<file path="config.mk">
export PLATFORM = ihp-sg13g2
export DESIGN_NAME = r_ptr_empty
export DESIGN_NICKNAME = d
export VERILOG_FILES = /design/src/rtl/r_ptr_empty.sv
export SDC_FILE = /design/constraint.sdc
export NUM_CORES = 1
export LEC_CHECK = 0
export BUFFER_PORTS_ARGS = -buffer_cell sg13g2_buf_2
export CORE_ASPECT_RATIO = 2
export CORE_MARGIN = 20
export CORE_UTILIZATION = 28
export DETAILED_ROUTE_END_ITERATION = 7
export GPL_ROUTABILITY_DRIVEN = 0
export SYNTH_ARGS = -nofsm -noshare
export SYNTH_HDL_FRONTEND = slang
export SYNTH_SLANG_ARGS = --single-unit
</file>
<file path="constraint.sdc">
create_clock -name r_clk -period 1.5 [get_ports r_clk]
set_clock_uncertainty 0.15 [all_clocks]
set_input_delay 0.15 -clock r_clk [delete_from_list [all_inputs] [get_ports r_clk]]
set_output_delay 0.15 -clock r_clk [all_outputs]
set_load 0.03 [all_outputs]
</file>
<file path="src/rtl/r_ptr_empty.sv">
// r_ptr_empty: async FIFO read-side pointer, Gray export, registered empty/almost-empty/count, read strobe, sticky underflow
//   r_clk, r_rst           clock, synchronous active-high reset
//   r_inc, r_uf_clr        read request (honoured only when not empty), underflow clear
//   ff2_w_ptr              Gray write pointer already synchronised into r_clk
//   r_ptr, r_addr          Gray read pointer, RAM read address
//   r_empty, r_almost_empty, r_count, r_valid, r_underflow  registered status
module r_ptr_empty #(
  parameter int ADDR_BITS = 4,
  parameter int AE_THRESH = 2
) (
  input  logic                 r_clk,
  input  logic                 r_rst,
  input  logic                 r_inc,
  input  logic                 r_uf_clr,
  input  logic [ADDR_BITS:0]   ff2_w_ptr,
  output logic [ADDR_BITS:0]   r_ptr,
  output logic [ADDR_BITS-1:0] r_addr,
  output logic                 r_empty,
  output logic                 r_almost_empty,
  output logic [ADDR_BITS:0]   r_count,
  output logic                 r_valid,
  output logic                 r_underflow
);
  localparam logic [ADDR_BITS:0] AE = AE_THRESH[ADDR_BITS:0];
  logic [ADDR_BITS:0] r_bin_q, r_bin_d, r_ptr_q, r_ptr_d, r_count_q, r_count_d, w_bin_s;
  logic r_empty_q, r_empty_d, r_ae_q, r_ae_d, r_valid_q, r_valid_d, r_uf_q, r_uf_d, rd;
  // Gray-to-binary: each binary bit is the XOR of all Gray bits at or above it
  for (genvar i = 0; i <= ADDR_BITS; i++) begin : g_dec
    assign w_bin_s[i] = ^ff2_w_ptr[ADDR_BITS:i];
  end
  // flags use next-state pointer so they line up with the r_ptr being exported
  always_comb begin
    rd        = r_inc & ~r_empty_q;
    r_bin_d   = r_bin_q + {{ADDR_BITS{1'b0}}, rd};
    r_ptr_d   = (r_bin_d >> 1) ^ r_bin_d;
    r_count_d = w_bin_s - r_bin_d;
    r_empty_d = r_ptr_d == ff2_w_ptr;
    r_ae_d    = r_count_d <= AE;
    r_valid_d = rd;
    r_uf_d    = (r_inc & r_empty_q) | (r_uf_q & ~r_uf_clr);
  end
  always_ff @(posedge r_clk) begin
    if (r_rst) begin
      r_bin_q   <= '0;
      r_ptr_q   <= '0;
      r_count_q <= '0;
      r_empty_q <= 1'b1;
      r_ae_q    <= 1'b1;
      r_valid_q <= 1'b0;
      r_uf_q    <= 1'b0;
    end else begin
      r_bin_q   <= r_bin_d;
      r_ptr_q   <= r_ptr_d;
      r_count_q <= r_count_d;
      r_empty_q <= r_empty_d;
      r_ae_q    <= r_ae_d;
      r_valid_q <= r_valid_d;
      r_uf_q    <= r_uf_d;
    end
  end
  assign r_ptr          = r_ptr_q;
  assign r_addr         = r_bin_q[ADDR_BITS-1:0];
  assign r_empty        = r_empty_q;
  assign r_almost_empty = r_ae_q;
  assign r_count        = r_count_q;
  assign r_valid        = r_valid_q;
  assign r_underflow    = r_uf_q;
endmodule
</file>
# --- Yosys cells after proc, flatten, opt, wreduce, memory -nomap -nowiden ---
# Cells that the tools add are included.
totals:
  ff_bits: 19
  inputBits: 9
  out_inout_bits: 18
classes:
  n_addsub: 2
  bitwise: 7
  n_eq_ne: 1
  n_lt_le_gt_ge: 1
  n_reduce_logical: 4
op_table:
  columns: ["op", "n"]
  rows:
  - ["$add 5x1->5", 1]
  - ["$eq 5x5->1", 1]
  - ["$le 5x2->1 const B", 1]
  - ["$reduce_xor 5->1", 1]
  - ["$sub 5x5->5", 1]
  - ["$xor 4x5->5", 1]
  - ["$reduce_xor 4->1", 1]
  - ["$and 1x1->1", 3]
  - ["$reduce_xor 3->1", 1]
  - ["$not 1->1", 2]
  - ["$reduce_xor 2->1", 1]
  - ["$or 1x1->1", 1]

# --- Longest topological paths before layout ---
# Gate-level depths: netlist of run 1.
depth:
  ltp_word: 5
  depth_mapped: 9
  depth_no_buf: 8

# --- Least setup slack after synthesis of run 1 ---
# Ideal clock, no wire load.
synth_timing:
  path_type: "register to register"
  from: "register r_empty_q, in the netlist r_empty"
  to: "register r_ae_q, in the netlist r_almost_empty"
  n_path_buf: 1
  arrival_ps: 1413
  setup_ps: 138
  path_stages_with_launch: 10
  required_time_ps: 1212
  path_slack_ps: -201
  cell_sequence: "dfrbpq_1 nand2b_1 buf_4 o21ai_1 nand4_1 a21o_1 and4_1 nor4_1 mux2_1 a221oi_1"
synth_via:
  elab_chain_len: 5
synth_lines:
  columns: ["element", "line_no", "rtl"]
  rows:
  - ["start: declaration", "26", "logic r_empty_q, r_empty_d, r_ae_q, r_ae_d, r_valid_q, r_valid_d, r_uf_q, r_uf_d, rd;"]
  - ["start signal: assignment", "55", "r_empty_q <= r_empty_d;"]
  - ["$not 1->1", "33", "rd = r_inc & ~r_empty_q;"]
  - ["$and 1x1->1", "33", null]
  - ["$add 5x1->5", "34", "r_bin_d = r_bin_q + {{ADDR_BITS{1'b0}}, rd};"]
  - ["$sub 5x5->5", "36", "r_count_d = w_bin_s - r_bin_d;"]
  - ["$le 5x2->1", "38", "r_ae_d = r_count_d <= AE;"]
  - ["end signal: assignment", "56", "r_ae_q <= r_ae_d;"]
  - ["end: declaration", "26", null]
# Every way passes these cells.
# A chain may end at the register's enable or synchronous reset.

# --- Final worst setup path of run 1 ---
layout_timing:
  from: "register r_bin_q[1]"
  to: "register r_ae_q, in the netlist r_almost_empty"
layout_via:
  elab_chain_len: 3
layout_lines:
  columns: ["element", "line_no", "rtl"]
  rows:
  - ["start: declaration", "25", "logic [ADDR_BITS:0] r_bin_q, r_bin_d, r_ptr_q, r_ptr_d, r_count_q, r_count_d, w_bin_s;"]
  - ["start signal: assignment", "52", "r_bin_q <= r_bin_d;"]
  - ["$add 5x1->5", "34", null]
  - ["$sub 5x5->5", "36", null]
  - ["$le 5x2->1", "38", null]
# Every way passes these cells.

==> impl_metrics.py, run 1 <==
metrics = {
    "pwr": {
        "power_frac_seq_pct": 55.9,
        "ir_drop_uv": 1980,
        "power_switching_mw": 0.296,
        "p_sw_share_pct": 23.6,
        "pwr_density_cell_nw_per_um2": 377,
        "p_leak_nw": 279,
        "clock_power_share_pct": 21.0,
        "total_power_mw": 1.25,
        "combPwrFrac_pct": 23.1,
        "p_int_mw": 0.956,
    },
    "timing": {
        "max_clock_freq_mhz": 622,
        "slew_headroom_pct": 92.1,
        "finalHoldViolations": 0,
        "drv_fanout": 0,
        "period_share_pct": 107,
        "maxSlewViolCount": 0,
        "rsz0062_at_grt": "yes",
        "fin_crit_ps": 1610,
        "worst_pin_slew_ps": 198,
        "setup_viol": 2,
        "setup_slack_ps": -108,
    },
    "setup_path": {
        "cp_max_fo": 8,
        "path_class": "register to register",
        "crit_start": "r_bin_q[1]",
        "crit_path_start_kind": "register",
        "r2r_end": "r_almost_empty",
        "cp.arrival_ps": 1500,
        "required_ps": 1390,
        "rr_startpoint": "r_bin_q[1]",
        "end_kind": "register",
        "reg2reg_slack_ps": -110,
        "reg2regPathDepth": 8,
    },
    "run_status": {
        "status": "finished, violations left",
        "violations": "setup timing",
    },
    "global_routing": {
        "overflow": 0,
        "grt_usage_pct": 4.41,
        "grt_pass1_wl_um": 8190,
        "antenna_found_initial": 0,
        "grt_max_degree": 9,
        "grt_pass1_vias": 1314,
    },
    "drt": {
        "first_pass_iters": 5,
        "antenna_left": 0,
        "vias": 1371,
        "drc_errors": 0,
        "vias_per_cell": 5.06,
        "drtIter0Drc": 68,
        "routed_wl_um": 5250,
        "wire_per_inst_um": 19.4,
    },
    "final_layout": {
        "nFillCells": 526,
        "drive_gt1_share_pct": 21.4,
        "area_delta_synth_final_pct": 46.3,
        "antennaDiodeCount": 0,
        "final_nets": 279,
        "stdcell_area_um2": 3320,
    },
    "die": {
        "start_util_pct": 29.6,
        "coreArea_um2": 7660,
        "die_area_um2": 17400,
        "die_h_um": 167,
        "nWellTaps": 0,
        "num_rows": 32,
        "num_io_pins": 27,
        "die_w_um": 104,
    },
    "clock_tree": {
        "clk_pin_slew_ps": 50,
        "cts_buffer_depth": 2,
        "cts_buffers": 5,
        "htreeDepth": 2,
        "root_buffer": "buf_4",
        "clk_latency_ps": 190,
        "cts.sinks": 18,
        "cts_tree": "done",
    },
    "place": {
        "pre_cts_slack_ps": -204,
        "dpl.hpwl_um": 4280,
        "placed_area_um2": 3060,
        "portBuffers": 26,
    },
    "synthesis": {
        "synth_area_um2": 2270,
        "synthFlopType": "dfrbpq_1",
        "yosys-top-cells-area": "dfrbpq_1, xnor2_1, nor2_1",
        "avgSynthCellArea_um2": 14.8,
        "synth_largest_area_cell": "dfrbpq_1",
        "ys_types": 29,
        "yosysMostFrequentCell": "nor2_1",
        "syn-instance-count": 154,
        "synth_warnings": 1,
        "synthTopCellsByCount": "nor2_1, xnor2_1, dfrbpq_1, a21oi_1, nand2_1",
        "synth-seq-cells": 18,
        "synth_seq_area_share_pct": 38.8,
        "yosysTopAreaCellShare_pct": 38.8,
    },
    "worst_hold_path": {
        "whs_endpoint": "r_underflow",
        "whs_path_depth": 4,
        "hold_start": "r_uf_clr",
        "hold_class": "primary input to register",
    },
    "job": {
        "maxCapViolCount": 0,
    },
}
==> state kept, by name, indices dropped and copies added, names as in the netlist <==
name	cells
r_bin_q	5
r_underflow	1
r_ptr	4
r_empty	1
r_count	5
r_valid	1
r_almost_empty	1
==> timing repair <==
item	in CTS	in global routing
resized for setup	6	10
hold buffers	1	0
setup buffers	7	5
endpoints found under the hold margin	2	0
pin swaps	6	3
setup endpoints to repair	5	5
==> layout by cell type, fill, tap and decap left out, types with 5 or more instances in the layout <==
| cell | count |
|---|---|
| buf_1 | 62 |
| buf_2 | 35 |
| nor2_1 | 24 |
| xnor2_1 | 19 |
| tiehi | 18 |
| dfrbpq_1 | 14 |
| a21oi_1 | 10 |
| inv_1 | 7 |
| o21ai_1 | 7 |
| nand3_1 | 7 |
| nand2_1 | 7 |
| xor2_1 | 5 |
| buf_4 | 5 |
==> final cells by class <==
type / instances / area, µm² / share of cell area, %
Inverter: 6 / 34.5 / 1.04
Multi-Input combinational cell: 121 / 1330 / 40.1
Tie cell: 18 / 131 / 3.93
Sequential cell: 18 / 889 / 26.7
Clock buffer: 6 / 79.8 / 2.40
Clock inverter: 2 / 10.9 / 0.328
Timing Repair Buffer: 100 / 847 / 25.5
==> metrics by stage <==
step                util (%)  cells  setup TNS, ps  hold WS, ps
floorplan                  -    171          -55.0          137
global placement        40.0    250           -468          147
detailed placement      40.0    250           -459          156
CTS                     42.3    266           -102         28.4
global route            43.4    271           -456         42.7
finish                  43.4    271           -185         31.4
==> worst max-delay path, stage by stage (launching register included) <==
cell	delay (ps)
dfrbpq_2	230
and2_2	120
o21ai_1	110
a21oi_2	90
o21ai_1	190
a21oi_1	120
nor4_2	150
mux2_1	190
a221oi_1	90
==> cells by family after synthesis <==
| kind of cell | after synthesis | share of synthesized area (%) |
|---|---|---|
| other | 1 | 0.320 |
| AND/OR/NAND/NOR | 66 | 24.9 |
| buffers and inverters | 14 | 4.55 |
| AO/OA/AOI/OAI | 27 | 12.0 |
| multiplexers | 4 | 4.07 |
| flip-flops | 18 | 38.8 |
| XOR/XNOR | 24 | 15.3 |
==> how the worst max path moves through the flow <==
stage / slack, ps / cells past startpoint / to
3_5_place_dp: -200 / 11 / r_almost_empty
6_report: -110 / 8 / r_almost_empty
3_3_place_gp: -190 / 11 / r_almost_empty
4_1_cts: -80 / 9 / r_almost_empty
5_1_grt: -180 / 8 / r_almost_empty
2_1_floorplan: -60 / 9 / r_almost_empty
==> routing by layer <==
layer | vias to the layer above | global-route usage [%] | wire length (µm)
Metal1 | 752 | - | -
Metal2 | 566 | 13.7 | 3310
Metal3 | 51 | 5.04 | 1620
Metal4 | 2 | 0 | 309
Metal5 | - | 0 | 6
==> power by group through the flow <==
stage,Sequential (mW),Combinational [mW],Clock (mW)
5_1_grt,0.702,0.318,0.293
4_1_cts,0.700,0.282,0.274
2_1_floorplan,0.739,0.132,0
3_3_place_gp,0.708,0.268,0
3_5_place_dp,0.709,0.271,0
6_report,0.700,0.289,0.263
No activity file was read; power rests on OpenSTA's default activity.
==> run 2, diff against run 1 <==
Settings changed: CORE_ASPECT_RATIO 2 to default, CORE_MARGIN 20 to default, CORE_UTILIZATION 28 to 50, CTS_CLUSTER_DIAMETER from default to 40, PLACE_DENSITY from default to 0.77.
==> run 2 against run 1 <==
The flow still finishes with violations (setup timing). Register-to-register slack worse by 120 ps. Maximum frequency shrank 6.8%. Power decreased by 6.1%. Design area fell by 3.2%. Clock power shrank 27%. Critical path depth rose by 3. Sequential power hardly changed. Final cell count fell by 4.1%. Via count is 5.8% higher. Critical path type unchanged. Highest routed layer is now Metal4.
==> impl_metrics.py, run 2 (synthesis gave the netlist of run 1 again) <==
metrics = {
    "run_status": {
        "status": "finished, violations left",
        "violations": "setup timing",
    },
    "global_routing": {
        "metal4_usage_pct": 0.186,
        "grt_usage_pct": 6.96,
        "top_usage_layer": "Metal2",
        "overflow": 0,
        "grt_pass1_vias": 1290,
        "grt_pass1_wl_um": 8060,
        "grt_max_degree": 9,
        "grt_util_metal3_pct": 9.08,
        "use_metal2_pct": 20.2,
        "antenna_found_initial": 0,
    },
    "drt": {
        "routed_wl_um": 5240,
        "drc_errors": 0,
        "vias": 1450,
        "wire_per_inst_um": 20.2,
        "first_pass_iters": 4,
        "vias_per_cell": 5.58,
        "antenna_left": 0,
        "drtIter0Drc": 224,
    },
    "pwr": {
        "combPwrFrac_pct": 24.3,
        "clock_power_share_pct": 16.3,
        "power_frac_seq_pct": 59.4,
        "ir_drop_uv": 2410,
        "p_sw_share_pct": 24.2,
        "p_leak_nw": 87.8,
        "p_int_mw": 0.891,
        "power_switching_mw": 0.284,
        "pwr_density_cell_nw_per_um2": 365,
    },
    "timing": {
        "drv_fanout": 0,
        "period_share_pct": 115,
        "worst_pin_slew_ps": 236,
        "setup_viol": 5,
        "finalHoldViolations": 0,
        "rsz0062_at_grt": "yes",
        "slew_headroom_pct": 90.6,
        "max_clock_freq_mhz": 580,
        "fin_crit_ps": 1720,
        "maxSlewViolCount": 0,
        "setup_slack_ps": -225,
    },
    "clock_tree": {
        "cts_tree": "done",
        "clk_pin_slew_ps": 70,
        "cts_buffers": 5,
        "root_buffer": "buf_2",
        "cts_buffer_depth": 2,
        "cts.sinks": 18,
        "clk_latency_ps": 200,
        "htreeDepth": 2,
    },
    "setup_path": {
        "path_class": "register to register",
        "slowest_stage": "dfrbpq_2",
        "cp.arrival_ps": 1640,
        "crit_family": "simple AND/OR/NAND/NOR gates",
        "cpMostUsedCell": "buf_1",
        "path_cells": "buf_2 > nor2b_2 > nand3_1 > buf_1 > nand4_1 > a21o_1 > buf_1 > a21oi_2 > nor4_2 > mux2_1 > a221oi_1",
        "cp_max_fo": 4,
        "end_kind": "register",
        "cp_slowest_stage_delay_ps": 210,
        "crit_path_start_kind": "register",
        "required_ps": 1420,
        "cp_num_buf_inv": 3,
    },
    "final_layout": {
        "final_nets": 268,
        "seqCellArea_um2": 889,
        "final_common_cell": "buf_1",
        "multi_input_area_um2": 1350,
        "area_delta_synth_final_pct": 41.6,
        "nFillCells": 197,
        "layout_common_cells": "buf_1, buf_2, nor2_1",
        "drive_gt1_share_pct": 22.7,
        "antennaDiodeCount": 0,
        "final_core_util_pct": 75.0,
        "fin_cells": 260,
    },
    "job": {
        "maxCapViolCount": 0,
    },
    "die": {
        "die_h_um": 102,
        "num_io_pins": 27,
        "die_w_um": 102,
        "num_rows": 17,
        "start_util_pct": 53.0,
        "coreArea_um2": 4290,
        "nWellTaps": 0,
        "die_area_um2": 10500,
    },
    "place": {
        "dpl.hpwl_um": 3990,
        "dp_cells": 239,
        "portBuffers": 26,
    },
    "worst_hold_path": {
        "hold_class": "primary input to register",
    },
}
[run 2: changes by cell type in the layout (fill, tap and decap cells not counted), moves of 2 or more]
cell | before | now
a21oi_1 | 10 | 8
a21oi_2 | 2 | 4
buf_1 | 62 | 52
buf_2 | 35 | 40
buf_4 | 5 | 0
[run 2: stage by stage]
step	power [mW]	hold WS, ps	instance area (µm²)	setup WS, ps	setup TNS [ps]
floorplan	0.871	137	2460	-55.0	-55.0
global placement	0.966	142	2980	-110	-181
detailed placement	0.976	184	2980	-163	-355
CTS	1.17	97.5	3160	-113	-250
global route	1.23	91.5	3220	-304	-1030
finish	1.18	84.1	3220	-225	-590
[run 2: cell type report]
class | count | area share, %
Clock buffer | 6 | 1.64
Clock inverter | 2 | 0.338
Inverter | 6 | 1.07
Multi-Input combinational cell | 121 | 41.9
Sequential cell | 18 | 27.6
Tie cell | 18 | 4.06
Timing Repair Buffer | 89 | 23.4
[run 2: worst reg2reg max path, stage delays in order (launching register included)]
cell and delay [ps]:
dfrbpq_2 210, buf_2 80, nor2b_2 80, nand3_1 150, buf_1 110, nand4_1 70
a21o_1 150, buf_1 90, a21oi_2 60, nor4_2 150, mux2_1 190, a221oi_1 90
[run 2: repair_timing]
action                     CTS  global route
setup endpoints to repair    5             6
hold endpoints to repair     5             0
pin swaps                    7            12
setup buffers                9             6
hold buffers                 1             0
resized for setup            7             9
[run 2: per-layer routing]
metal / routed length [µm] / part of all wire [%] / vias up
Metal1: - / - / 729
Metal2: 2860 / 55 / 641
Metal3: 2020 / 39 / 80
Metal4: 366 / 7.0 / 0
Metal5: 0 / 0 / -
[run 2: power groups by stage]
stage	Combinational [mW]	Sequential [mW]	Clock [mW]
2_1_floorplan	0.132	0.739	0
4_1_cts	0.276	0.698	0.193
3_3_place_gp	0.258	0.708	0
6_report	0.286	0.698	0.192
3_5_place_dp	0.267	0.709	0
5_1_grt	0.312	0.698	0.220
[run 2: worst paths after layout]
check	cells past startpoint	start	end	slack [ps]
worst max register to register	11	r_empty	r_almost_empty	-220
worst min-delay path	4	r_uf_clr	r_underflow	80
worst max-delay path	11	r_empty	r_almost_empty	-220
worst min register to register	2	r_underflow	r_underflow	210
==> run 3, diff against run 2 <==
==> constraint.sdc (replaced) <==
create_clock -name r_clk -period 1.5 [get_ports r_clk]
set_clock_uncertainty 0.15 [all_clocks]
set_input_delay 0.3 -clock r_clk [delete_from_list [all_inputs] [get_ports r_clk]]
set_output_delay 0.3 -clock r_clk [all_outputs]
set_load 0.03 [all_outputs]
==> run 3 against run 2 <==
The run still ends with setup timing unresolved. Sequential cell count stayed put. Sequential share of layout area up 0.19 points. Design area down 0.68%. Clock power about the same. Largest cell class unchanged. Largest power group unchanged. Highest routed layer unchanged.
==> impl_metrics.py, run 3 (synthesis gave the netlist of run 1 again) <==
metrics = {
    "run_status": {
        "status": "finished, violations left",
        "violations": "setup timing",
    },
    "global_routing": {
        "grt_pass1_wl_um": 8450,
        "grt_pass1_vias": 1370,
        "grt_max_degree": 9,
        "overflow": 0,
        "antenna_found_initial": 0,
        "grt_usage_pct": 7.26,
    },
    "timing": {
        "slew_headroom_pct": 92.4,
        "fin_crit_ps": 1670,
        "maxSlewViolCount": 0,
        "setup_viol": 4,
        "drv_fanout": 0,
        "max_clock_freq_mhz": 600,
        "period_share_pct": 111,
        "finalHoldViolations": 0,
        "rsz0062_at_grt": "yes",
        "setup_slack_ps": -166,
        "worst_pin_slew_ps": 189,
    },
    "final_layout": {
        "multi_input_area_um2": 1330,
        "layout_common_cells": "buf_1, buf_2, nor2_1",
        "final_core_util_pct": 74.5,
        "antennaDiodeCount": 0,
        "fin_cells": 263,
        "nFillCells": 202,
        "seqCellArea_um2": 889,
        "drive_gt1_share_pct": 20.9,
        "final_common_cell": "buf_1",
        "area_delta_synth_final_pct": 40.7,
        "final_nets": 271,
    },
    "place": {
        "dpl.hpwl_um": 3970,
        "dp_cells": 246,
        "portBuffers": 26,
    },
    "die": {
        "num_rows": 17,
        "num_io_pins": 27,
        "die_w_um": 102,
        "coreArea_um2": 4290,
        "start_util_pct": 53.0,
        "nWellTaps": 0,
        "die_area_um2": 10500,
        "die_h_um": 102,
    },
    "setup_path": {
        "reg2reg_slack_ps": -170,
        "rr_startpoint": "r_empty",
        "path_class": "register to register",
        "cp_max_fo": 6,
        "cp.arrival_ps": 1580,
        "required_ps": 1410,
        "r2r_end": "r_almost_empty",
        "reg2regPathDepth": 8,
        "crit_path_start_kind": "register",
        "end_kind": "register",
    },
    "worst_hold_path": {
        "whs_endpoint": "r_count[2]",
        "hold_start": "r_rst",
        "whs_path_depth": 2,
        "hold_class": "primary input to register",
    },
    "clock_tree": {
        "htreeDepth": 2,
        "cts.sinks": 18,
        "clk_latency_ps": 200,
        "cts_buffer_depth": 2,
        "cts_tree": "done",
        "cts_buffers": 5,
        "root_buffer": "buf_2",
        "clk_pin_slew_ps": 70,
    },
    "drt": {
        "first_pass_iters": 4,
        "drc_errors": 0,
        "vias": 1403,
        "wire_per_inst_um": 19.5,
        "vias_per_cell": 5.33,
        "metal4_length_um": 412,
        "metal3_length_um": 1920,
        "drtIter0Drc": 148,
        "antenna_left": 0,
        "wl_metal2_um": 2790,
        "routed_wl_um": 5120,
    },
    "pwr": {
        "p_leak_nw": 86.4,
        "total_power_mw": 1.17,
        "pwr_density_cell_nw_per_um2": 368,
        "ir_drop_uv": 2300,
    },
    "job": {
        "maxCapViolCount": 0,
    },
}
==> run 3: through the flow <==
| stage | area [µm²] | setup TNS [ps] | worst slack (ps) | hold slack (ps) |
|---|---|---|---|---|
| floorplan | 2470 | -114 | -98.7 | 222 |
| global placement | 3030 | -748 | -200 | 142 |
| detailed placement | 3030 | -1050 | -269 | 157 |
| CTS | 3140 | -180 | -83.0 | 130 |
| global route | 3200 | -820 | -257 | 117 |
| finish | 3200 | -363 | -166 | 132 |
==> run 3: per-layer routing <==
metal / GRT usage (%) / part of all wire, % / up-vias
Metal2: 21.0 / 54 / 599
Metal5: 0 / 0 / -
Metal4: 0.373 / 8.1 / 0
Metal1: - / - / 735
Metal3: 9.35 / 37 / 69
==> run 3: worst max path at each step <==
stage / start / endpoint / slack (ps) / cells past startpoint
after floorplan: ff2_w_ptr[3] / r_almost_empty / -100 / 7
after global placement: r_inc / r_almost_empty / -200 / 10
after detailed placement: r_inc / r_almost_empty / -270 / 10
after CTS: r_empty / r_almost_empty / -80 / 9
after global routing: r_empty / r_almost_empty / -260 / 8
final: r_empty / r_almost_empty / -170 / 8
==> run 3: where the power goes <==
| part | internal (mW) | switching [mW] |
|---|---|---|
| Combinational | 0.126 | 0.162 |
| Sequential | 0.688 | 0.00787 |
| Clock | 0.0778 | 0.114 |
==> run 3: layout make-up <==
type                       instances  share of cell area (%)
inverter                           6                    1.08
timing repair buffer              92                    23.5
clock buffer                       6                    1.65
multi-input combinational        121                    41.6
sequential                        18                    27.8
tie                               18                    4.09
clock inverter                     2                   0.341
==> run 3: worst max-delay path, stage by stage, from the launching register on <==
cell and delay, ps:
dfrbpq_2 200, nand2b_2 160, o21ai_1 170, nand4_1 210, a21oi_1 180, nor3_2 80
nor4_2 130, mux2_1 200, a221oi_1 90
==> run 3: what timing repair did <==
action                                  4_1_cts  5_1_grt
pin swaps                                     4        7
cloned                                        0        0
gates resized for setup                       4        9
hold buffers                                  0        0
endpoints found under the setup margin        3        6
setup buffers                                 5        5
